This run uses the IHP SG13G2 PDK with a modified .lib file. The gates' delay, capacitance and power values were changed, so the results differ from those of the original IHP SG13G2. The other PDK files (.lef, .gds, wire RC) are unchanged.

File: src/rtl/instr_sequencer.sv
`default_nettype none
// ----------------------------------------------------------------------------
// instr_sequencer : program store plus fetch/issue controller that feeds a
//                   processor DIN bus one instruction at a time.
// Revision 1.0
// ----------------------------------------------------------------------------
module instr_sequencer #(
    parameter int         DATA_W  = 16,
    parameter int         ADDR_W  = 5,
    parameter logic [2:0] MVI_OP  = 3'b001,
    parameter int         TIMEOUT = 16
) (
    input  logic              clock,
    input  logic              reset,
    input  logic              load_en,
    input  logic [ADDR_W-1:0] load_addr,
    input  logic [DATA_W-1:0] load_data,
    input  logic [ADDR_W:0]   prog_len,
    input  logic              start,
    input  logic              done,
    output logic [DATA_W-1:0] din,
    output logic              run,
    output logic [ADDR_W-1:0] pc,
    output logic              busy,
    output logic              halted,
    output logic              err
);
    localparam int DEPTH = 2**ADDR_W;
    localparam int WD_W  = $clog2(TIMEOUT);
    localparam logic [WD_W-1:0] WD_LAST = WD_W'(TIMEOUT - 1);

    typedef enum logic [2:0] {
        S_IDLE  = 3'd0,
        S_FETCH = 3'd1,
        S_ISSUE = 3'd2,
        S_IMM   = 3'd3,
        S_WAIT  = 3'd4,
        S_HALT  = 3'd5,
        S_ERROR = 3'd6
    } state_t;

    state_t            state_q;
    logic [DATA_W-1:0] mem_q [DEPTH];
    // One extra bit so an immediate fetched past DEPTH-1 still trips the halt check
    logic [ADDR_W:0]   pc_q;
    logic [ADDR_W:0]   len_q;
    logic [ADDR_W:0]   pc_inc_d;
    logic [WD_W-1:0]   wd_q;
    logic [DATA_W-1:0] din_q;
    logic              run_q;
    logic              busy_q;
    logic              halted_q;
    logic              err_q;
    logic              start_ok_d;

    assign pc_inc_d   = pc_q + {{ADDR_W{1'b0}}, 1'b1};
    assign start_ok_d = start & ~load_en & ~busy_q;

    always_ff @(posedge clock) begin
        if (load_en && !busy_q) begin
            mem_q[load_addr] <= load_data;
        end
    end

    always_ff @(posedge clock or posedge reset) begin
        if (reset) begin
            state_q  <= S_IDLE;
            pc_q     <= '0;
            len_q    <= '0;
            wd_q     <= '0;
            din_q    <= '0;
            run_q    <= 1'b0;
            busy_q   <= 1'b0;
            halted_q <= 1'b0;
            err_q    <= 1'b0;
        end else begin
            run_q <= 1'b0;
            case (state_q)
                S_IDLE, S_HALT, S_ERROR: begin
                    if (start_ok_d) begin
                        len_q    <= prog_len;
                        pc_q     <= '0;
                        wd_q     <= '0;
                        err_q    <= 1'b0;
                        halted_q <= 1'b0;
                        if (prog_len == '0) begin
                            state_q  <= S_HALT;
                            halted_q <= 1'b1;
                        end else begin
                            state_q <= S_FETCH;
                            busy_q  <= 1'b1;
                        end
                    end
                end
                S_FETCH: begin
                    din_q   <= mem_q[pc_q[ADDR_W-1:0]];
                    run_q   <= 1'b1;
                    state_q <= S_ISSUE;
                end
                S_ISSUE: begin
                    wd_q <= '0;
                    if (din_q[8:6] == MVI_OP) begin
                        state_q <= S_IMM;
                    end else begin
                        state_q <= S_WAIT;
                    end
                end
                S_IMM: begin
                    pc_q    <= pc_inc_d;
                    din_q   <= mem_q[pc_inc_d[ADDR_W-1:0]];
                    state_q <= S_WAIT;
                end
                S_WAIT: begin
                    if (done) begin
                        wd_q <= '0;
                        if (pc_inc_d >= len_q) begin
                            pc_q     <= {1'b0, pc_inc_d[ADDR_W-1:0]};
                            state_q  <= S_HALT;
                            busy_q   <= 1'b0;
                            halted_q <= 1'b1;
                        end else begin
                            pc_q    <= pc_inc_d;
                            state_q <= S_FETCH;
                        end
                    end else if (wd_q == WD_LAST) begin
                        wd_q    <= '0;
                        state_q <= S_ERROR;
                        busy_q  <= 1'b0;
                        err_q   <= 1'b1;
                    end else begin
                        wd_q <= wd_q + WD_W'(1);
                    end
                end
                default: begin
                    state_q <= S_IDLE;
                    busy_q  <= 1'b0;
                end
            endcase
        end
    end

    assign din    = din_q;
    assign run    = run_q;
    assign pc     = pc_q[ADDR_W-1:0];
    assign busy   = busy_q;
    assign halted = halted_q;
    assign err    = err_q;

endmodule
`default_nettype wire

File: config.mk
export PLATFORM = ihp-sg13g2
export DESIGN_NAME = instr_sequencer
export DESIGN_NICKNAME = d
export VERILOG_FILES = /design/src/rtl/instr_sequencer.sv
export SDC_FILE = /design/constraint.sdc
export NUM_CORES = 1
export LEC_CHECK = 0
export CORE_ASPECT_RATIO = 0.9
export CORE_MARGIN = 24
export CORE_UTILIZATION = 40
export DETAILED_ROUTE_END_ITERATION = 8
export DONT_BUFFER_PORTS = 1
export HOLD_SLACK_MARGIN = 0.05
export LIB_FILES = /design/modified/sg13g2_stdcell_typ_1p20V_25C.lib
export SETUP_SLACK_MARGIN = 0.4
export SLEW_MARGIN = 15
export SYNTH_ARGS = -nofsm -noshare
export SYNTH_HDL_FRONTEND = slang
export SYNTH_SLANG_ARGS = --single-unit
File: constraint.sdc
create_clock -name clock -period 1.4 [get_ports clock]
set_input_delay 0.28 -clock clock [delete_from_list [all_inputs] [get_ports clock]]
set_output_delay 0.28 -clock clock [all_outputs]
set_load 0.005 [all_outputs]
File: ihp-sg13g2_excerpts/config.mk
# From ihp-sg13g2/config.mk (excerpt)
# The design's config.mk overrides what is set with ?=.
export DONT_USE_CELLS += \
sg13g2_lgcp_1 \
sg13g2_sighold \
sg13g2_slgcp_1 \
sg13g2_dfrbp_2
export IO_PLACER_V ?= Metal2
export IO_PLACER_H ?= Metal3
export CORE_MARGIN ?= 17.5
export PLACE_DENSITY ?= 0.65
export MIN_ROUTING_LAYER    ?= Metal2
export MAX_ROUTING_LAYER    ?= Metal5
File: ihp-sg13g2_excerpts/tech.lef
# From ihp-sg13g2/lef/sg13g2_tech.lef (excerpt)
LAYER Metal2
  TYPE ROUTING ;
  DIRECTION VERTICAL ;
  PITCH 0.48 ;
  WIDTH 0.20 ;
END Metal2
LAYER Metal3
  TYPE ROUTING ;
  DIRECTION HORIZONTAL ;
  PITCH 0.42 ;
  WIDTH 0.20 ;
END Metal3
LAYER Metal4
  TYPE ROUTING ;
  DIRECTION VERTICAL ;
  PITCH 0.48 ;
  WIDTH 0.20 ;
END Metal4
LAYER Metal5
  TYPE ROUTING ;
  DIRECTION HORIZONTAL ;
  PITCH 0.42 ;
  WIDTH 0.20 ;
END Metal5
# From ihp-sg13g2/lef/sg13g2_stdcell.lef (excerpt)
SITE CoreSite
  CLASS CORE ;
  SIZE 0.48 BY 3.78 ;
END CoreSite
File: ihp-sg13g2_excerpts/setRC.tcl
# From ihp-sg13g2/setRC.tcl (excerpt)
# kohm/um and pF/um, for estimates until the routed wires are extracted.
set_layer_rc -layer Metal2 -resistance 2.53519E-03 -capacitance 1.69121E-04
set_layer_rc -layer Metal3 -resistance 1.54329E-03 -capacitance 1.82832E-04
set_layer_rc -layer Metal4 -resistance 6.31424E-04 -capacitance 1.66454E-04
set_layer_rc -layer Metal5 -resistance 6.84051E-04 -capacitance 8.57431E-05
set_wire_rc -signal -resistance 2.07259E-03 -capacitance 1.73072E-04
set_wire_rc -clock -resistance 2.48603E-03 -capacitance 1.44812E-04
File: ihp-sg13g2_excerpts/modified/cells.lib
/* modified .lib (not the original values) */
/* An excerpt, not the whole library; the values are the modified ones that the flow read. It holds,
   for a selection of cell families, the type with the most instances after synthesis of run 1. Some
   cells of the worst setup path after layout of run 1 are included. Some of that path's arcs have
   their delay table, with only the index points near the path's slews and loads. Of an arc's
   conditions, only those that set its delay on the path are kept. The other tables are samples, cut
   to their first index points. Everything else is left out. */
/* /design/modified/sg13g2_stdcell_typ_1p20V_25C.lib (modified) */
library (sg13g2_stdcell_typ_1p20V_25C) {
  delay_model : table_lookup;
  capacitive_load_unit (1,pf);
  leakage_power_unit : "1pW";
  time_unit : "1ns";
  voltage_unit : "1V";
  nom_voltage : 1.2;
  power_lut_template (POWER_7x7ds1) {
    variable_1 : input_transition_time;
    variable_2 : total_output_net_capacitance;
  }
  lu_table_template (TIMING_DELAY_7x7ds1) {
    variable_1 : input_net_transition;
    variable_2 : total_output_net_capacitance;
  }
  power_lut_template (passive_POWER_7x1ds1) {
    variable_1 : input_transition_time;
  }
  cell (sg13g2_a21oi_1) {
    area : 9.072;
    cell_leakage_power : 93.8711;
    pin (Y) {
      direction : "output";
      function : "!((A1*A2)+B1)";
      max_capacitance : 0.3;
    }
    pin (A1) {
      direction : "input";
      capacitance : 0.00232072;
    }
    pin (A2) {
      direction : "input";
      capacitance : 0.00234811;
    }
    pin (B1) {
      direction : "input";
      capacitance : 0.00221628;
    }
  }
  cell (sg13g2_a22oi_1) {
    area : 10.8486;
    pin (Y) {
      direction : "output";
      function : "!((A1*A2)+(B1*B2))";
      max_capacitance : 0.3;
      timing () {
        related_pin : "B2";
        timing_sense : negative_unate;
        timing_type : combinational;
        when : "(A1 * !A2)";
        cell_rise (TIMING_DELAY_7x7ds1) {
          index_1 ("0.0186, 0.0966, 0.174");
          index_2 ("0.001, 0.0234, 0.039");
          values ( \
            "0.046433, 0.172227, 0.257771", \
            "0.0728824, 0.20582, 0.291696", \
            "0.0896801, 0.237851, 0.324587" \
          );
        }
      }
    }
    pin (A1) {
      direction : "input";
      capacitance : 0.00238978;
    }
    pin (A2) {
      direction : "input";
      capacitance : 0.00238368;
    }
    pin (B1) {
      direction : "input";
      capacitance : 0.00233916;
    }
    pin (B2) {
      direction : "input";
      capacitance : 0.00232185;
    }
  }
  cell (sg13g2_and2_1) {
    area : 9.072;
    cell_leakage_power : 68.805;
    pin (X) {
      direction : "output";
      function : "(A*B)";
      max_capacitance : 0.3;
      timing () {
        related_pin : "A";
        timing_sense : positive_unate;
        timing_type : combinational;
        cell_rise (TIMING_DELAY_7x7ds1) {
          index_1 ("0.0186, 0.0966, 0.174");
          index_2 ("0.001, 0.0234, 0.039");
          values ( \
            "0.053701, 0.109416, 0.144816", \
            "0.0797746, 0.136278, 0.171616", \
            "0.0968849, 0.154058, 0.189579" \
          );
        }
      }
    }
    pin (A) {
      direction : "input";
      capacitance : 0.00244086;
    }
    pin (B) {
      direction : "input";
      capacitance : 0.00243468;
    }
  }
  cell (sg13g2_buf_1) {
    area : 7.2576;
    cell_leakage_power : 92.6663;
    pin (X) {
      direction : "output";
      function : "A";
      max_capacitance : 0.3;
      timing () {
        related_pin : "A";
        timing_sense : positive_unate;
        timing_type : combinational;
        cell_rise (TIMING_DELAY_7x7ds1) {
          index_1 ("0.0186, 0.0966, 0.174");
          index_2 ("0.001, 0.0234");
          values ( \
            "0.0646112, 0.14991", \
            "0.107867, 0.193996", \
            "0.134924, 0.222013" \
          );
        }
      }
    }
    pin (A) {
      direction : "input";
      capacitance : 0.00183335;
    }
  }
  cell (sg13g2_buf_8) {
    area : 23.5872;
    pin (X) {
      direction : "output";
      function : "A";
      max_capacitance : 2.4;
      timing () {
        related_pin : "A";
        timing_sense : positive_unate;
        timing_type : combinational;
        cell_rise (TIMING_DELAY_7x7ds1) {
          index_1 ("0.0186, 0.0966, 0.174");
          index_2 ("0.001, 0.1872");
          values ( \
            "0.0726315, 0.167324", \
            "0.121782, 0.218004", \
            "0.153759, 0.252533" \
          );
        }
      }
    }
    pin (A) {
      direction : "input";
      capacitance : 0.00693828;
    }
  }
  cell (sg13g2_dfrbpq_1) {
    area : 48.9888;
    cell_leakage_power : 439.044;
    pin (Q) {
      direction : "output";
      function : "IQ";
      max_capacitance : 0.3;
    }
    pin (CLK) {
      direction : "input";
      capacitance : 0.00224344;
      internal_power () {
        rise_power (passive_POWER_7x1ds1) {
          index_1 ("0.0186, 0.0966, 0.174");
          values ( \
            "0.0133666, 0.0128992, 0.0129311" \
          );
        }
      }
    }
    pin (D) {
      direction : "input";
      capacitance : 0.00114989;
    }
    pin (RESET_B) {
      direction : "input";
      capacitance : 0.00412019;
    }
    ff (IQ,IQN) {
      clear : "RESET_B'";
      clocked_on : "CLK";
      next_state : "D";
    }
  }
  cell (sg13g2_dfrbpq_2) {
    area : 50.8032;
    pin (Q) {
      direction : "output";
      function : "IQ";
      max_capacitance : 0.6;
      timing () {
        related_pin : "CLK";
        timing_sense : non_unate;
        timing_type : rising_edge;
        cell_rise (TIMING_DELAY_7x7ds1) {
          index_1 ("0.0186, 0.0966");
          index_2 ("0.001, 0.0468");
          values ( \
            "0.135658, 0.193788", \
            "0.166073, 0.224196" \
          );
        }
      }
    }
    pin (CLK) {
      direction : "input";
      capacitance : 0.00225104;
    }
    pin (D) {
      direction : "input";
      capacitance : 0.00115286;
    }
    pin (RESET_B) {
      direction : "input";
      capacitance : 0.00415588;
    }
    ff (IQ,IQN) {
      clear : "RESET_B'";
      clocked_on : "CLK";
      next_state : "D";
    }
  }
  cell (sg13g2_inv_1) {
    area : 5.4432;
    cell_leakage_power : 33.3917;
    pin (Y) {
      direction : "output";
      function : "!(A)";
      max_capacitance : 0.3;
      timing () {
        related_pin : "A";
        timing_sense : negative_unate;
        timing_type : combinational;
        cell_rise (TIMING_DELAY_7x7ds1) {
          index_1 ("0.0186, 0.0966");
          index_2 ("0.001, 0.0234, 0.039");
          values ( \
            "0.0205647, 0.0848969, 0.128137", \
            "0.0398334, 0.127379, 0.172342" \
          );
        }
      }
    }
    pin (A) {
      direction : "input";
      capacitance : 0.0029248;
    }
  }
  cell (sg13g2_mux2_1) {
    area : 18.144;
    cell_leakage_power : 179.827;
    pin (X) {
      direction : "output";
      function : "(!S*A0)+(S*A1)";
      max_capacitance : 0.3;
      internal_power () {
        related_pin : "S";
        rise_power (POWER_7x7ds1) {
          index_1 ("0.0186, 0.0966");
          index_2 ("0.001, 0.0234");
          values ( \
            "0.00825986, 0.00860621", \
            "0.00817674, 0.00850552" \
          );
        }
      }
    }
    pin (A0) {
      direction : "input";
      capacitance : 0.00197419;
    }
    pin (A1) {
      direction : "input";
      capacitance : 0.00204807;
    }
    pin (S) {
      direction : "input";
      capacitance : 0.00358572;
    }
  }
  cell (sg13g2_mux4_1) {
    area : 38.1024;
    pin (X) {
      direction : "output";
      function : "(A0*(!S0*!S1))+(A1*(S0*!S1))+(A2*(!S0*S1))+(A3*(S0*S1))";
      max_capacitance : 0.3;
      timing () {
        related_pin : "A2";
        timing_sense : positive_unate;
        timing_type : combinational;
        cell_fall (TIMING_DELAY_7x7ds1) {
          index_1 ("0.0186, 0.0966");
          index_2 ("0.001, 0.0234");
          values ( \
            "0.203861, 0.30112", \
            "0.242195, 0.339467" \
          );
        }
      }
      timing () {
        related_pin : "S1";
        timing_sense : negative_unate;
        timing_type : combinational;
        when : "(A0 * !A2 * !S0)";
        cell_fall (TIMING_DELAY_7x7ds1) {
          index_1 ("0.0186, 0.0966, 0.174");
          index_2 ("0.001, 0.0234");
          values ( \
            "0.129084, 0.22527", \
            "0.170112, 0.26479", \
            "0.196169, 0.290287" \
          );
        }
      }
    }
    pin (A0) {
      direction : "input";
      capacitance : 0.0019755;
    }
    pin (A1) {
      direction : "input";
      capacitance : 0.00195942;
    }
    pin (A2) {
      direction : "input";
      capacitance : 0.00197455;
    }
    pin (A3) {
      direction : "input";
      capacitance : 0.0020184;
    }
    pin (S0) {
      direction : "input";
      capacitance : 0.00585663;
    }
    pin (S1) {
      direction : "input";
      capacitance : 0.00356282;
    }
  }
  cell (sg13g2_nand2_1) {
    area : 7.2576;
    cell_leakage_power : 47.9349;
    pin (Y) {
      direction : "output";
      function : "!(A*B)";
      max_capacitance : 0.3;
      timing () {
        related_pin : "A";
        timing_sense : negative_unate;
        timing_type : combinational;
        cell_rise (TIMING_DELAY_7x7ds1) {
          index_1 ("0.0186, 0.0966, 0.174");
          index_2 ("0.001, 0.0234");
          values ( \
            "0.0197647, 0.0755685", \
            "0.0380239, 0.112676", \
            "0.047136, 0.142078" \
          );
        }
      }
    }
    pin (A) {
      direction : "input";
      capacitance : 0.00259734;
    }
    pin (B) {
      direction : "input";
      capacitance : 0.00268031;
    }
  }
  cell (sg13g2_nor2_1) {
    area : 7.2576;
    cell_leakage_power : 49.7541;
    pin (Y) {
      direction : "output";
      function : "!(A+B)";
      max_capacitance : 0.3;
      timing () {
        related_pin : "A";
        timing_sense : negative_unate;
        timing_type : combinational;
        cell_rise (TIMING_DELAY_7x7ds1) {
          index_1 ("0.0186, 0.0966");
          index_2 ("0.001, 0.0234, 0.039");
          values ( \
            "0.04027, 0.166, 0.252188", \
            "0.0629862, 0.195878, 0.282356" \
          );
        }
      }
    }
    pin (A) {
      direction : "input";
      capacitance : 0.00237173;
    }
    pin (B) {
      direction : "input";
      capacitance : 0.00227687;
    }
  }
  cell (sg13g2_o21ai_1) {
    area : 9.072;
    cell_leakage_power : 96.2464;
    pin (Y) {
      direction : "output";
      function : "!((A1+A2)*B1)";
      max_capacitance : 0.3;
      timing () {
        related_pin : "B1";
        timing_sense : negative_unate;
        timing_type : combinational;
        when : "(!A1 * A2)";
        cell_fall (TIMING_DELAY_7x7ds1) {
          index_1 ("0.0966, 0.174, 0.3294");
          index_2 ("0.001, 0.0234");
          values ( \
            "0.0610693, 0.196237", \
            "0.0742042, 0.236403", \
            "0.0910094, 0.29834" \
          );
        }
      }
      internal_power () {
        related_pin : "B1";
        rise_power (POWER_7x7ds1) {
          index_1 ("0.0186, 0.0966");
          index_2 ("0.001, 0.0234, 0.039");
          values ( \
            "0.00201958, 0.00263202, 0.00262293", \
            "0.00183669, 0.00235055, 0.00239703" \
          );
        }
      }
    }
    pin (A1) {
      direction : "input";
      capacitance : 0.00256238;
    }
    pin (A2) {
      direction : "input";
      capacitance : 0.00253886;
    }
    pin (B1) {
      direction : "input";
      capacitance : 0.00243932;
    }
  }
  cell (sg13g2_or2_1) {
    area : 9.072;
    cell_leakage_power : 55.1496;
    pin (X) {
      direction : "output";
      function : "(A+B)";
      max_capacitance : 0.3;
      timing () {
        related_pin : "A";
        timing_sense : positive_unate;
        timing_type : combinational;
        cell_rise (TIMING_DELAY_7x7ds1) {
          index_1 ("0.0186, 0.0966, 0.174");
          index_2 ("0.001, 0.0234");
          values ( \
            "0.0428387, 0.0929792", \
            "0.0710831, 0.121621", \
            "0.0892977, 0.140497" \
          );
        }
      }
    }
    pin (A) {
      direction : "input";
      capacitance : 0.00192563;
    }
    pin (B) {
      direction : "input";
      capacitance : 0.00179175;
    }
  }
  cell (sg13g2_tiehi) {
    area : 7.2576;
    cell_leakage_power : 45.2916;
    pin (L_HI) {
      direction : "output";
      function : "1";
    }
  }
  cell (sg13g2_xnor2_1) {
    area : 14.5152;
    cell_leakage_power : 107.122;
    pin (Y) {
      direction : "output";
      function : "!(A^B)";
      max_capacitance : 0.3;
      timing () {
        related_pin : "A";
        timing_sense : non_unate;
        timing_type : combinational;
        cell_rise (TIMING_DELAY_7x7ds1) {
          index_1 ("0.0186, 0.0966, 0.174");
          index_2 ("0.001, 0.0234");
          values ( \
            "0.0565719, 0.193872", \
            "0.0852153, 0.227326", \
            "0.103009, 0.256222" \
          );
        }
      }
    }
    pin (A) {
      direction : "input";
      capacitance : 0.00455365;
    }
    pin (B) {
      direction : "input";
      capacitance : 0.00412153;
    }
  }
}
# results with the modified .lib
[Use of the excerpt's cells after synthesis of run 1]
Cells by type
  mux2_1: count 563, total area 10215.1 um^2
  dfrbpq_1: count 551, total area 26992.8 um^2
  mux4_1: count 278, total area 10592.5 um^2
  buf_1: count 88, total area 638.7 um^2
  nor2_1: count 82, total area 595.1 um^2
  o21ai_1: count 76, total area 689.5 um^2
  buf_8: count 63, total area 1486.0 um^2
  nand2_1: count 63, total area 457.2 um^2
  a21oi_1: count 39, total area 353.8 um^2
  a22oi_1: count 23, total area 249.5 um^2
  and2_1: count 21, total area 190.5 um^2
  inv_1: count 17, total area 92.5 um^2
  or2_1: count 11, total area 99.8 um^2
  xnor2_1: count 4, total area 58.1 um^2
  tiehi: count 1, total area 7.3 um^2
  other types (21): count 263, total area 3100.8 um^2
  total: count 2143, total area 55819.1 um^2

[Cell delays on the worst setup path of the routed design of run 1]
Loads are pin plus wire capacitance. Wire resistance can move a delay away from a plain table lookup.
Launch
  path kind: register to register
  clock arrival at the launching flip-flop: 0.4356 ns
Arcs
  dfrbpq_2: pins CLK->Q, edge in and out rise->rise, input wire delay 0.0000 ns, input slew 0.0319 ns, fanout 3, load 0.0377 pF, cell delay 0.1872 ns
  buf_16: pins A->X, edge in and out rise->rise, input wire delay 0.0004 ns, input slew 0.0702 ns, fanout 6, load 0.0647 pF, cell delay 0.1210 ns
  buf_1: pins A->X, edge in and out rise->rise, input wire delay 0.0024 ns, input slew 0.0406 ns, fanout 1, load 0.0113 pF, cell delay 0.1160 ns
  buf_8: pins A->X, edge in and out rise->rise, input wire delay 0.0002 ns, input slew 0.0710 ns, fanout 7, load 0.0618 pF, cell delay 0.1359 ns
  buf_4: pins A->X, edge in and out rise->rise, input wire delay 0.0014 ns, input slew 0.0576 ns, fanout 4, load 0.0344 pF, cell delay 0.1547 ns
  buf_8: pins A->X, edge in and out rise->rise, input wire delay 0.0006 ns, input slew 0.0654 ns, fanout 7, load 0.0370 pF, cell delay 0.1206 ns
  mux4_1: pins S1->X, edge in and out rise->fall, input wire delay 0.0002 ns, input slew 0.0425 ns, fanout 1, load 0.0065 pF, cell delay 0.1652 ns
  mux4_1: pins A2->X, edge in and out fall->fall, input wire delay 0.0001 ns, input slew 0.0571 ns, fanout 1, load 0.0109 pF, cell delay 0.2655 ns
  mux2_1: pins A1->X, edge in and out fall->fall, input wire delay 0.0002 ns, input slew 0.0735 ns, fanout 1, load 0.0030 pF, cell delay 0.1514 ns
  a22oi_1: pins B2->Y, edge in and out fall->rise, input wire delay 0.0000 ns, input slew 0.0433 ns, fanout 1, load 0.0051 pF, cell delay 0.0784 ns
  o21ai_1: pins B1->Y, edge in and out rise->fall, input wire delay 0.0000 ns, input slew 0.0998 ns, fanout 1, load 0.0031 pF, cell delay 0.0744 ns
End of the path
  arrival: 2.0114 ns
  required time: 1.7332 ns
  slack: -0.2782 ns

# results with the modified .lib
==> results of run 1 <==
[per-layer routing]
metal,vias to the layer above,part of all wire,global-route usage
Metal4,9,0.039,0.00225
Metal1,10249,-,-
Metal2,10369,0.50,0.227
Metal5,-,0.0014,0
Metal3,683,0.46,0.158
[worst max-delay path: stages (launching register included)]
cell and delay (ns):
sg13g2_dfrbpq_2 0.19, sg13g2_buf_16 0.12, sg13g2_buf_1 0.12, sg13g2_buf_8 0.14, sg13g2_buf_4 0.15, sg13g2_buf_8 0.12, sg13g2_mux4_1 0.17, sg13g2_mux4_1 0.27
sg13g2_mux2_1 0.15, sg13g2_a22oi_1 0.08, sg13g2_o21ai_1 0.07
[metrics by stage]
stage | cells | setup WS [ns] | hold WS, ns | util | instance area (um2)
after detailed placement | 2773 | -0.500 | 0.245 | 0.428 | 59200
after CTS | 3014 | -0.257 | 0.109 | 0.506 | 70000
after floorplan | 2654 | 0.0682 | 0.239 | - | 61700
after global routing | 3134 | -0.379 | 0.136 | 0.521 | 72100
after global placement | 2773 | -0.456 | 0.234 | 0.428 | 59200
final | 3134 | -0.278 | 0.195 | 0.521 | 72100
[area by class of cell]
type	instances	area share
antenna	3	0.000227
clock buffer	98	0.0612
inverter	19	0.00176
multi-input combinational	1289	0.350
sequential	551	0.375
tie	512	0.0515
timing repair buffer	662	0.160
[cell families after synthesis]
family,after synthesis
xor gates and xnor gates,5
other,1
DFF,551
AOI/OAI and AO/OA,170
buffers and inverters,302
and+or+nand+nor,273
muxes,841
[layout by cell type, fill, tap and decap left out, types with 3 or more instances in the layout]
cell,netlist,layout
sg13g2_a21o_1,8,8
sg13g2_a21oi_1,39,31
sg13g2_a21oi_2,0,8
sg13g2_a221oi_1,24,24
sg13g2_a22oi_1,23,23
sg13g2_and2_1,21,21
sg13g2_antennanp,0,3
sg13g2_buf_1,88,237
sg13g2_buf_16,3,176
sg13g2_buf_2,63,105
sg13g2_buf_4,66,23
sg13g2_buf_8,63,193
sg13g2_dfrbpq_1,551,527
sg13g2_dfrbpq_2,0,24
sg13g2_dlygate4sd3_1,0,25
sg13g2_inv_1,17,14
sg13g2_inv_2,2,3
sg13g2_mux2_1,563,561
sg13g2_mux4_1,278,278
sg13g2_nand2_1,63,55
sg13g2_nand2_2,1,9
sg13g2_nand2b_1,22,19
sg13g2_nand2b_2,0,3
sg13g2_nand3_1,23,23
sg13g2_nand3b_1,5,5
sg13g2_nand4_1,6,6
sg13g2_nor2_1,82,47
sg13g2_nor2_2,1,36
sg13g2_nor2b_1,11,6
sg13g2_nor2b_2,2,7
sg13g2_nor3_1,13,9
sg13g2_nor3_2,1,5
sg13g2_nor4_2,0,3
sg13g2_o21ai_1,76,76
sg13g2_or2_1,11,8
sg13g2_or2_2,0,3
sg13g2_tiehi,1,512
sg13g2_xnor2_1,4,4
[sequential cells by signal, indices dropped and copies added (netlist names)]
name     cells
run          1
mem_q      512
len_q        6
halted       1
wd_q         4
err          1
busy         1
pc_q         6
din         16
state_q      3
[power breakdown]
part / total [uW] / switching (uW) / internal [uW]
clock: 15400 / 4430 / 10900
combinational: 15200 / 5050 / 10100
sequential: 34300 / 2000 / 32300
total: 64900 / 11500 / 53400
[worst min-delay path by stage]
stage | slack [ns] | endpoint | cells after the start | start
6_report | 0.19 | pc_q[4] | 1 | reset
5_1_grt | 0.14 | pc_q[4] | 1 | reset
4_1_cts | 0.11 | state_q[2] | 5 | start
3_5_place_dp | 0.25 | wd_q[3] | 1 | wd_q[3]
3_3_place_gp | 0.23 | wd_q[3] | 1 | wd_q[3]
2_1_floorplan | 0.24 | din[10] | 2 | din[10]
[repair_timing]
action,4_1_cts,5_1_grt
cloned,0,0
hold endpoints to repair,517,0
gates resized for setup,623,138
setup buffers,117,38
endpoints found under the setup margin,559,572
pin swaps,44,58
hold buffers,26,0
==> impl_summary.log, run 1 <==
INFO  metric run_status = finished with violations
INFO  metric failed_checks = max-fanout violations, negative setup slack
INFO  metric worst_setup_path_startpoint = pc_q[1]
INFO  metric total_power = 64900 uW
INFO  metric number_of_antenna_violations_at_the_first_check_in_global_routing = 2
INFO  metric final_nets = 3153
INFO  metric mappedNetlistArea = 55800 um2
INFO  metric floorplan.rows = 93
INFO  metric cp.arrival = roughly 2.0 ns
INFO  metric static-leakage-power = 3.82 uW
INFO  metric rr_worst_depth = 10
INFO  metric synth_top_cells_by_area = sg13g2_dfrbpq_1 (48%), sg13g2_mux4_1 (19%), sg13g2_mux2_1 (18%), sg13g2_buf_8 (2.7%), sg13g2_buf_4 (1.7%)
INFO  metric routed_via_density = 6.80
INFO  metric die_area = around 180000 um2
INFO  metric gpl.final_weighted_congestion = between 0.4 and 0.5
INFO  metric clock_tree.htree_level_count = 4
INFO  metric worst_setup_path_end = din[14]
INFO  metric ios = 57
INFO  metric grt_start_max_net_pins = 33
INFO  metric synth.area.mux_share = 0.373
INFO  metric yosysMostFrequentCell = sg13g2_mux2_1
INFO  metric drtIter0Drc = 1382
INFO  metric synth_comb_area_leader = multiplexers
INFO  metric metal4WireLength = 5390 um
INFO  metric grt_first_pass_wirelength = around 190000 um
INFO  metric first_global_vias = 21.7k
INFO  metric setup_viol_count_final = 506
INFO  metric rr_startpoint = pc_q[1]
INFO  metric floorplan.tapcells = 0
INFO  metric worst_setup_sp_type = flop
INFO  metric metal2_length = 69100 um
INFO  metric route.metal3.wl = 62600 um
INFO  metric finalCriticalPeriod = 1.68 ns
INFO  metric rsz_0062_raised_after_global_routing = yes
INFO  metric post_synth_inst_count = 2143
INFO  metric worst_skew_pair.late_latency = 0.44 ns
INFO  metric maximum_fanout_count_along_the_critical_path = 7
INFO  metric regArea = around 27000 um2
INFO  metric count_of_final_max_slew_check_failures = 0
INFO  metric synth_top_cell_area_share = 0.484
INFO  metric fp.dieW = roughly 440 um
INFO  metric period_share = 1.20
INFO  metric timing.fmax = ~0.60 GHz
INFO  metric cts_num_sinks = 551
INFO  metric placement.io_buffers = 0
INFO  metric yosys_warnings = 1
INFO  metric r2r_end = din[14]
INFO  metric yosysTopAreaCell = sg13g2_dfrbpq_1
INFO  metric yosys-top-cells-count = sg13g2_mux2_1 (563), sg13g2_dfrbpq_1 (551), sg13g2_mux4_1 (278), sg13g2_buf_1 (88), sg13g2_nor2_1 (82)
INFO  metric remaining_drc_errors = 0
INFO  metric drv_fanout = 1
INFO  metric worst_hold_path_type = primary input to asynchronous set/reset pin
INFO  metric initial_core_util = 0.403
INFO  metric timing.critical_path.required = around 1.7 ns
INFO  metric tritoncts = done
INFO  metric grt_usage = 0.0950
INFO  metric synth_ff_type = sg13g2_dfrbpq_1
INFO  metric synth.lib_cells_used.distinct = 36
INFO  metric path_clk_slew = approximately 0.030 ns
INFO  metric final_critical_path_setup_slack = -0.278 ns
INFO  metric area_taken_by_multi_input_logic_gates = roughly 25000 um2
INFO  metric worst_clock_skew = 0.0170 ns
INFO  metric simple_logic_cell_fraction_of_the_synthesized_area = 0.0412
INFO  metric num-fill-cells = slightly below 7k
INFO  metric area_growth_syn_to_layout = 29.1%
INFO  metric ctsLongestPathBuffers = 3
INFO  metric timing.slew.headroom = 0.830
INFO  metric yosys.area_share.xor_xnor = 0.00130
INFO  metric power_density = 900 nW/um2
INFO  metric cp_endpoint_kind = flop
INFO  metric drtPass1Iterations = 7
INFO  metric design.core.area = 138000 um2
INFO  metric number_of_nets_with_antenna_violations_after_routing = 0
INFO  metric die_y = between 400 and 500 um
INFO  metric clockRootBuffer = sg13g2_buf_16
INFO  metric timing_worst_slew_pin_value = approximately 0.43 ns
INFO  metric wirelength = 137000 um
INFO  metric vdd_drop_max = 14.0 mV
INFO  metric seq_area_frac_synth = 0.484
INFO  metric syn_area_per_cell = 26.0 um2
INFO  metric grt.overflow.total = 0
INFO  metric numCtsBuffers = 86
INFO  metric setup-tns-final = -45.33 ns
INFO  metric routed-via-count = 21.3k
INFO  metric slack_of_the_worst_reg_to_reg_path = -0.28 ns
INFO  metric final_hold_viol_count = 0
INFO  metric routedWlPerCell = 43.8 um
INFO  metric synth_compound_gate_area_share = 0.0312
INFO  metric max_cap_violations = 0
INFO  metric synth.ff_latch_count = 551
INFO  metric place_hpwl = 94800 um
INFO  metric setup_crit_path_kind = flop to flop
INFO  metric drive_above_1_share = 0.193
No activity file was read; power rests on OpenSTA's default activity.
==> inputs of run 2 (changes only) <==
--- a/config.mk
+++ b/config.mk
@@ -12,6 +12,7 @@
 export DONT_BUFFER_PORTS = 1
 export HOLD_SLACK_MARGIN = 0.05
 export LIB_FILES = /design/modified/sg13g2_stdcell_typ_1p20V_25C.lib
+export PLACE_DENSITY = 0.55
 export SETUP_SLACK_MARGIN = 0.4
 export SLEW_MARGIN = 15
 export SYNTH_ARGS = -nofsm -noshare
# results with the modified .lib
==> run 2 against run 1 <==
Net effect: the flow still finishes with violations (max-fanout violations, negative setup slack); clock skew shrank 0.0042 ns; die area is the same; clock power is essentially flat; worst setup slack got worse by 0.011 ns; cell count is 0.41% lower; critical path type unchanged; largest cell class unchanged.
==> impl_summary.log, run 2 (synthesis gave the netlist of run 1 again) <==
INFO  metric run_status = finished with violations
INFO  metric failed_checks = max-fanout violations, negative setup slack
INFO  metric remaining_drc_errors = 0
INFO  metric drv_fanout = 1
INFO  metric rsz_0062_raised_after_global_routing = yes
INFO  metric ctsLongestPathBuffers = 3
INFO  metric period_share = 1.21
INFO  metric timing.slew.headroom = 0.828
INFO  metric static-leakage-power = 3.81 uW
INFO  metric layout_commonest_cell = sg13g2_mux2_1
INFO  metric holdWs = 0.151 ns
INFO  metric timing_worst_slew_pin_value = 0.433 ns
INFO  metric floorplan.rows = just over 90
INFO  metric worst_hold_path_type = primary input to flop
INFO  metric number_of_cells_traversed_by_the_worst_hold_path = 4
INFO  metric maximum_fanout_count_along_the_critical_path = 8
INFO  metric net-switching-power = 11100 uW
INFO  metric final_critical_path_setup_slack = -0.289 ns
INFO  metric cp_endpoint_kind = flop
INFO  metric worst_clock_skew = 0.0127 ns
INFO  metric cell_internal_pwr = ~53000 uW
INFO  metric grt_usage = 0.0970
INFO  metric number_of_antenna_violations_at_the_first_check_in_global_routing = 0
INFO  metric wirelength = 138000 um
INFO  metric fp.dieW = between 400 and 500 um
INFO  metric max_cap_violations = 0
INFO  metric grt_start_max_net_pins = 33
INFO  metric ios = 57
INFO  metric cts_num_sinks = between 500 and 600
INFO  metric initial_core_util = 0.403
INFO  metric setup-tns-final = -54.38 ns
INFO  metric clockRootBuffer = sg13g2_buf_16
INFO  metric finalCriticalPeriod = 1.69 ns
INFO  metric timing.critical_path.buf_inv = 4
INFO  metric area_growth_syn_to_layout = 28.5%
INFO  metric timing.fmax = about 0.6 GHz
INFO  metric gpl.final_weighted_congestion = 0.483
INFO  metric count_of_final_max_slew_check_failures = 0
INFO  metric grt.overflow.total = 0
INFO  metric final_nets = 3143
INFO  metric worst_skew_pair.late_latency = around 0.44 ns
INFO  metric timing.critical_path.slowest_stage_cell = sg13g2_mux4_1
INFO  metric grt_first_pass_wirelength = 189000 um
INFO  metric cp.arrival = between 2 and 2.5 ns
INFO  metric numCtsBuffers = 86
INFO  metric power.share.switching = 0.173
INFO  metric power_density = 892 nW/um2
INFO  metric drive_above_1_share = 0.191
INFO  metric final_hold_viol_count = 0
INFO  metric first_global_vias = approximately 21k
INFO  metric largest-register = mem_q
INFO  metric clock_power_share = 0.241
INFO  metric placement.io_buffers = 0
INFO  metric path_delay_family = multiplexers
INFO  metric tritoncts = done
INFO  metric number_of_nets_with_antenna_violations_after_routing = 0
INFO  metric rr_worst_depth = 9
INFO  metric die_area = 178000 um2
INFO  metric die_y = between 400 and 500 um
INFO  metric routedWlPerCell = 44.3 um
INFO  metric crit_chain = buf_1 -> buf_8 -> buf_8 -> buf_2 -> mux4_1 -> mux4_1 -> mux2_1 -> a22oi_1 -> o21ai_1
INFO  metric layout_common_cells = sg13g2_mux2_1 (563), sg13g2_dfrbpq_1 (531), sg13g2_tiehi (512), sg13g2_mux4_1 (278), sg13g2_buf_1 (223)
INFO  metric path_clk_slew = about 0.03 ns
INFO  metric place_hpwl = around 100000 um
INFO  metric worst_setup_sp_type = flop
INFO  metric drtPass1Iterations = 4
INFO  metric floorplan.tapcells = 0
INFO  metric final-instance-count-excl-fill = 3121
INFO  metric setup_viol_count_final = 509
INFO  metric routed_via_density = approximately 6.6
INFO  metric sequentialPowerShare = 0.535
INFO  metric timing.critical_path.required = 1.73 ns
INFO  metric timing.critical_path.depth = 9
INFO  metric largest_reg_flops = 512
INFO  metric power.share.combinational = 0.225
INFO  metric diodes_inserted = 0
INFO  metric design.core.area = 138000 um2
INFO  metric drtIter0Drc = 1049
INFO  metric setup_crit_path_kind = flop to flop
INFO  metric routed-via-count = 20.6k
INFO  metric vdd_drop_max = 21.0 mV
INFO  metric placed_cells_incl_taps = around 2.8k
INFO  metric slowest_delay = 0.28 ns
INFO  metric clock_tree.htree_level_count = 4
run 2: layout make-up:
class | instances | area (um2)
clock buffer | 98 | 4410
fill | 7020 | 66600
inverter | 19 | 122
multi-input combinational | 1289 | 25200
sequential | 551 | 27000
tie | 512 | 3720
timing repair buffer | 652 | 11300
run 2: power by group through the flow:
stage	sequential [uW]	combinational (uW)	clock [uW]
final	34200	14400	15400
after global routing	34600	15200	16100
after CTS	34200	13800	15500
after detailed placement	34400	12300	0
after global placement	34300	12100	0
after floorplan	33300	11700	0
run 2: worst paths after layout:
path                          from          to  slack [ns]
setup reg to reg           pc_q[1]      din[9]       -0.29
max in group asynchronous    reset     din[12]        0.70
hold reg to reg            wd_q[3]     wd_q[3]        0.25
setup / recovery           pc_q[1]      din[9]       -0.29
hold / removal               start      halted        0.15
min in group asynchronous    reset  state_q[2]        0.37
run 2: stage by stage:
stage / cell area [um2] / setup WS [ns] / util / total power [uW]
6_report: 71700 / -0.289 / 0.518 / 64000
5_1_grt: 71700 / -0.411 / 0.518 / 65900
4_1_cts: 69600 / -0.252 / 0.503 / 63500
3_5_place_dp: 59300 / -0.653 / 0.429 / 46700
3_3_place_gp: 59300 / -0.649 / 0.429 / 46400
2_1_floorplan: 61700 / 0.0682 / - / 45000
run 2: metal layers:
metal / GRT usage / vias up / wire [um]
Metal2: 0.226 / 9977 / 70000
Metal3: 0.166 / 397 / 65600
Metal5: 0 / - / 50
Metal4: 0.00147 / 4 / 2560
Metal1: - / 10235 / -
run 2: repair_timing:
item	4_1_cts	5_1_grt
pin swaps	38	44
endpoints found under the hold margin	519	0
gates resized for setup	616	139
hold buffers	24	0
endpoints found under the setup margin	560	566
setup buffers	103	26
run 2: worst min-delay path: cells and delay by family:
kind               cells  cell delay [ns]
AOI/OAI and AO/OA      2             0.16
and+or+nand+nor        2             0.10
==> inputs of run 3 (changes only) <==
--- a/config.mk
+++ b/config.mk
@@ -7,12 +7,13 @@
 export LEC_CHECK = 0
 export CORE_ASPECT_RATIO = 0.9
 export CORE_MARGIN = 24
-export CORE_UTILIZATION = 40
+export CORE_UTILIZATION = 58
+export CTS_BUF_LIST = sg13g2_buf_8
 export DETAILED_ROUTE_END_ITERATION = 8
 export DONT_BUFFER_PORTS = 1
 export HOLD_SLACK_MARGIN = 0.05
 export LIB_FILES = /design/modified/sg13g2_stdcell_typ_1p20V_25C.lib
-export PLACE_DENSITY = 0.55
+export PLACE_DENSITY = 0.77
 export SETUP_SLACK_MARGIN = 0.4
 export SLEW_MARGIN = 15
 export SYNTH_ARGS = -nofsm -noshare
# results with the modified .lib
==> run 3 against run 2 <==
Net effect: critical endpoint is now din[0]; wire length about the same; sequential power hardly changed; die area fell by 28%; fmax decreased by 5.1%; global-route usage rose by 3.1 points; the run still ends with max-fanout violations, negative setup slack unresolved; worst setup slack got worse by 0.090 ns; largest cell class unchanged; non-clock buffer count fell by 15; clock skew increased by 0.0085 ns; utilization increased by 20 points; via count increased by 8.1%; clock-buffer cell count is 1 lower.
==> impl_summary.log, run 3 (synthesis gave the netlist of run 1 again) <==
INFO  metric worst_setup_path_startpoint = pc_q[1]
INFO  metric drive_above_1_share = 0.178
INFO  metric cell_internal_pwr = ~48000 uW
INFO  metric grt_first_pass_wirelength = 185000 um
INFO  metric slack_of_the_worst_reg_to_reg_path = -0.38 ns
INFO  metric numCtsBuffers = 87
INFO  metric net-switching-power = approximately 11000 uW
INFO  metric sequentialPowerShare = 0.585
INFO  metric area_growth_syn_to_layout = 23.3%
INFO  metric grt_usage = 0.128
INFO  metric area_taken_by_multi_input_logic_gates = 25200 um2
INFO  metric routed-via-count = 22.3k
INFO  metric maximum_fanout_count_along_the_critical_path = 7
INFO  metric route.metal3.wl = 60300 um
INFO  metric grt.overflow.total = 0
INFO  metric finalCriticalPeriod = 1.78 ns
INFO  metric first_global_vias = 21.6k
INFO  metric layout_common_cells = sg13g2_mux2_1 (562), sg13g2_dfrbpq_1 (541), sg13g2_tiehi (512), sg13g2_buf_8 (289), sg13g2_mux4_1 (278)
INFO  metric gpl.final_weighted_congestion = 0.513
INFO  metric routed_via_density = 7.17
INFO  metric drtIter0Drc = approximately 2k
INFO  metric power_density = 851 nW/um2
INFO  metric largest-register = mem_q
INFO  metric regArea = about 27000 um2
INFO  metric routedWlPerCell = between 40 and 50 um
INFO  metric setup_viol_count_final = 509
INFO  metric count_of_final_max_slew_check_failures = 0
INFO  metric drtPass1Iterations = 8
INFO  metric worst_hold_path_type = primary input to flop
INFO  metric timing.critical_path.required = 1.78 ns
INFO  metric rr_worst_depth = 8
INFO  metric remaining_drc_errors = 0
INFO  metric place_hpwl = 90500 um
INFO  metric clock_power_share = 0.159
INFO  metric worst_setup_sp_type = flop
INFO  metric tritoncts = done
INFO  metric final_critical_path_setup_slack = -0.379 ns
INFO  metric metal4WireLength = 8780 um
INFO  metric ctsLongestPathBuffers = 3
INFO  metric run_status = finished with violations
INFO  metric max_cap_violations = 0
INFO  metric cp.arrival = 2.16 ns
INFO  metric ios = 57
INFO  metric rr_startpoint = pc_q[1]
INFO  metric timing.fmax = 0.562 GHz
INFO  metric cp_endpoint_kind = flop
INFO  metric power.share.switching = 0.187
INFO  metric number_of_nets_with_antenna_violations_after_routing = 0
INFO  metric setup-tns-final = -69.53 ns
INFO  metric path_clk_slew = 0.05 ns
INFO  metric worst_clock_skew = between 0.02 and 0.025 ns
INFO  metric num-fill-cells = roughly 3.5k
INFO  metric number_of_antenna_violations_at_the_first_check_in_global_routing = 0
INFO  metric rsz_0062_raised_after_global_routing = yes
INFO  metric wirelength = 138000 um
INFO  metric post-route-util = 0.723
INFO  metric design.core.area = 95100 um2
INFO  metric floorplan.rows = 77
INFO  metric metal2_length = slightly below 70000 um
INFO  metric clock_tree.htree_level_count = 4
INFO  metric layout_commonest_cell = sg13g2_mux2_1
INFO  metric die_y = approximately 340 um
INFO  metric cts_num_sinks = 551
INFO  metric worst_setup_path_end = din[0]
INFO  metric die_area = ~130000 um2
INFO  metric initial_core_util = 0.587
INFO  metric total_power = 58600 uW
INFO  metric placement.io_buffers = 0
INFO  metric static-leakage-power = 1.83 uW
INFO  metric timing.slew.headroom = 0.788
INFO  metric clockRootBuffer = sg13g2_buf_8
INFO  metric failed_checks = max-fanout violations, negative setup slack
INFO  metric diodes_inserted = 0
INFO  metric r2r_end = din[0]
INFO  metric power.share.combinational = 0.256
INFO  metric worst_skew_pair.late_latency = 0.50 ns
INFO  metric setup_crit_path_kind = flop to flop
INFO  metric drv_fanout = 1
INFO  metric route.top_layer_used = Metal5
INFO  metric final_hold_viol_count = 0
INFO  metric period_share = 1.27
INFO  metric floorplan.tapcells = 0
INFO  metric fp.dieW = 375 um
INFO  metric largest_reg_flops = 512
INFO  metric vdd_drop_max = 14.8 mV
INFO  metric timing_worst_slew_pin_value = roughly 0.53 ns
INFO  metric grt_start_max_net_pins = 33
INFO  metric final_nets = 3129
==> run 3: cell types whose count changed in the layout (fill, tap and decap cells not counted), sizes merged <==
cell / delta
buf: -16
inv: +3
==> run 3: how the worst min path moves through the flow <==
stage               startpoint         end  cells past startpoint
floorplan              din[10]     din[10]                      2
global placement       wd_q[3]     wd_q[3]                      1
detailed placement     wd_q[3]     wd_q[3]                      1
CTS                    load_en  state_q[1]                      5
global route           load_en  state_q[1]                      5
finish                 load_en  state_q[1]                      5
==> run 3: timing repair <==
action | in CTS | in global routing
hold buffers | 24 | 0
endpoints found under the setup margin | 570 | 576
setup buffers | 84 | 33
gates resized for setup | 525 | 141
pin swaps | 31 | 39
hold endpoints to repair | 525 | 0
==> run 3: final cells by class <==
class / instances / share of cell area
clock buffers: 97 / 0.0332
clock inverters: 3 / 0.000369
inverters: 19 / 0.00179
multi-input cells: 1289 / 0.365
flip-flops and latches: 551 / 0.392
tie cells: 512 / 0.0540
repair buffers: 637 / 0.153
==> run 3: worst max-delay path, stage by stage, from the launching register on <==
cell and delay [ns]:
sg13g2_dfrbpq_2 0.18, sg13g2_buf_2 0.12, sg13g2_buf_8 0.12, sg13g2_buf_4 0.17
sg13g2_mux4_1 0.36, sg13g2_mux4_1 0.28, sg13g2_mux2_1 0.17, sg13g2_a22oi_1 0.11
sg13g2_o21ai_1 0.15
==> run 3: per-layer routing <==
metal,track usage,up-vias
Metal1,-,10204
Metal2,0.307,10963
Metal3,0.206,1096
Metal4,0.00720,29
Metal5,0.00134,-
==> run 3: stage by stage <==
stage / std cells / hold slack, ns / cell area, um2 / setup slack, ns
6_report: 3108 / 0.134 / 68800 / -0.379
4_1_cts: 2991 / 0.0750 / 66600 / -0.183
2_1_floorplan: 2654 / 0.239 / 61700 / 0.0682
3_5_place_dp: 2783 / 0.256 / 59300 / -0.523
5_1_grt: 3108 / 0.0601 / 68800 / -0.437
3_3_place_gp: 2782 / 0.235 / 59300 / -0.475
==> run 3: power by group through the flow <==
stage	combinational (uW)	sequential, uW	clock [uW]
2_1_floorplan	11700	33300	0
3_3_place_gp	11900	34200	0
3_5_place_dp	12200	34400	0
4_1_cts	13700	34100	9150
5_1_grt	15700	34500	9800
6_report	15000	34200	9300
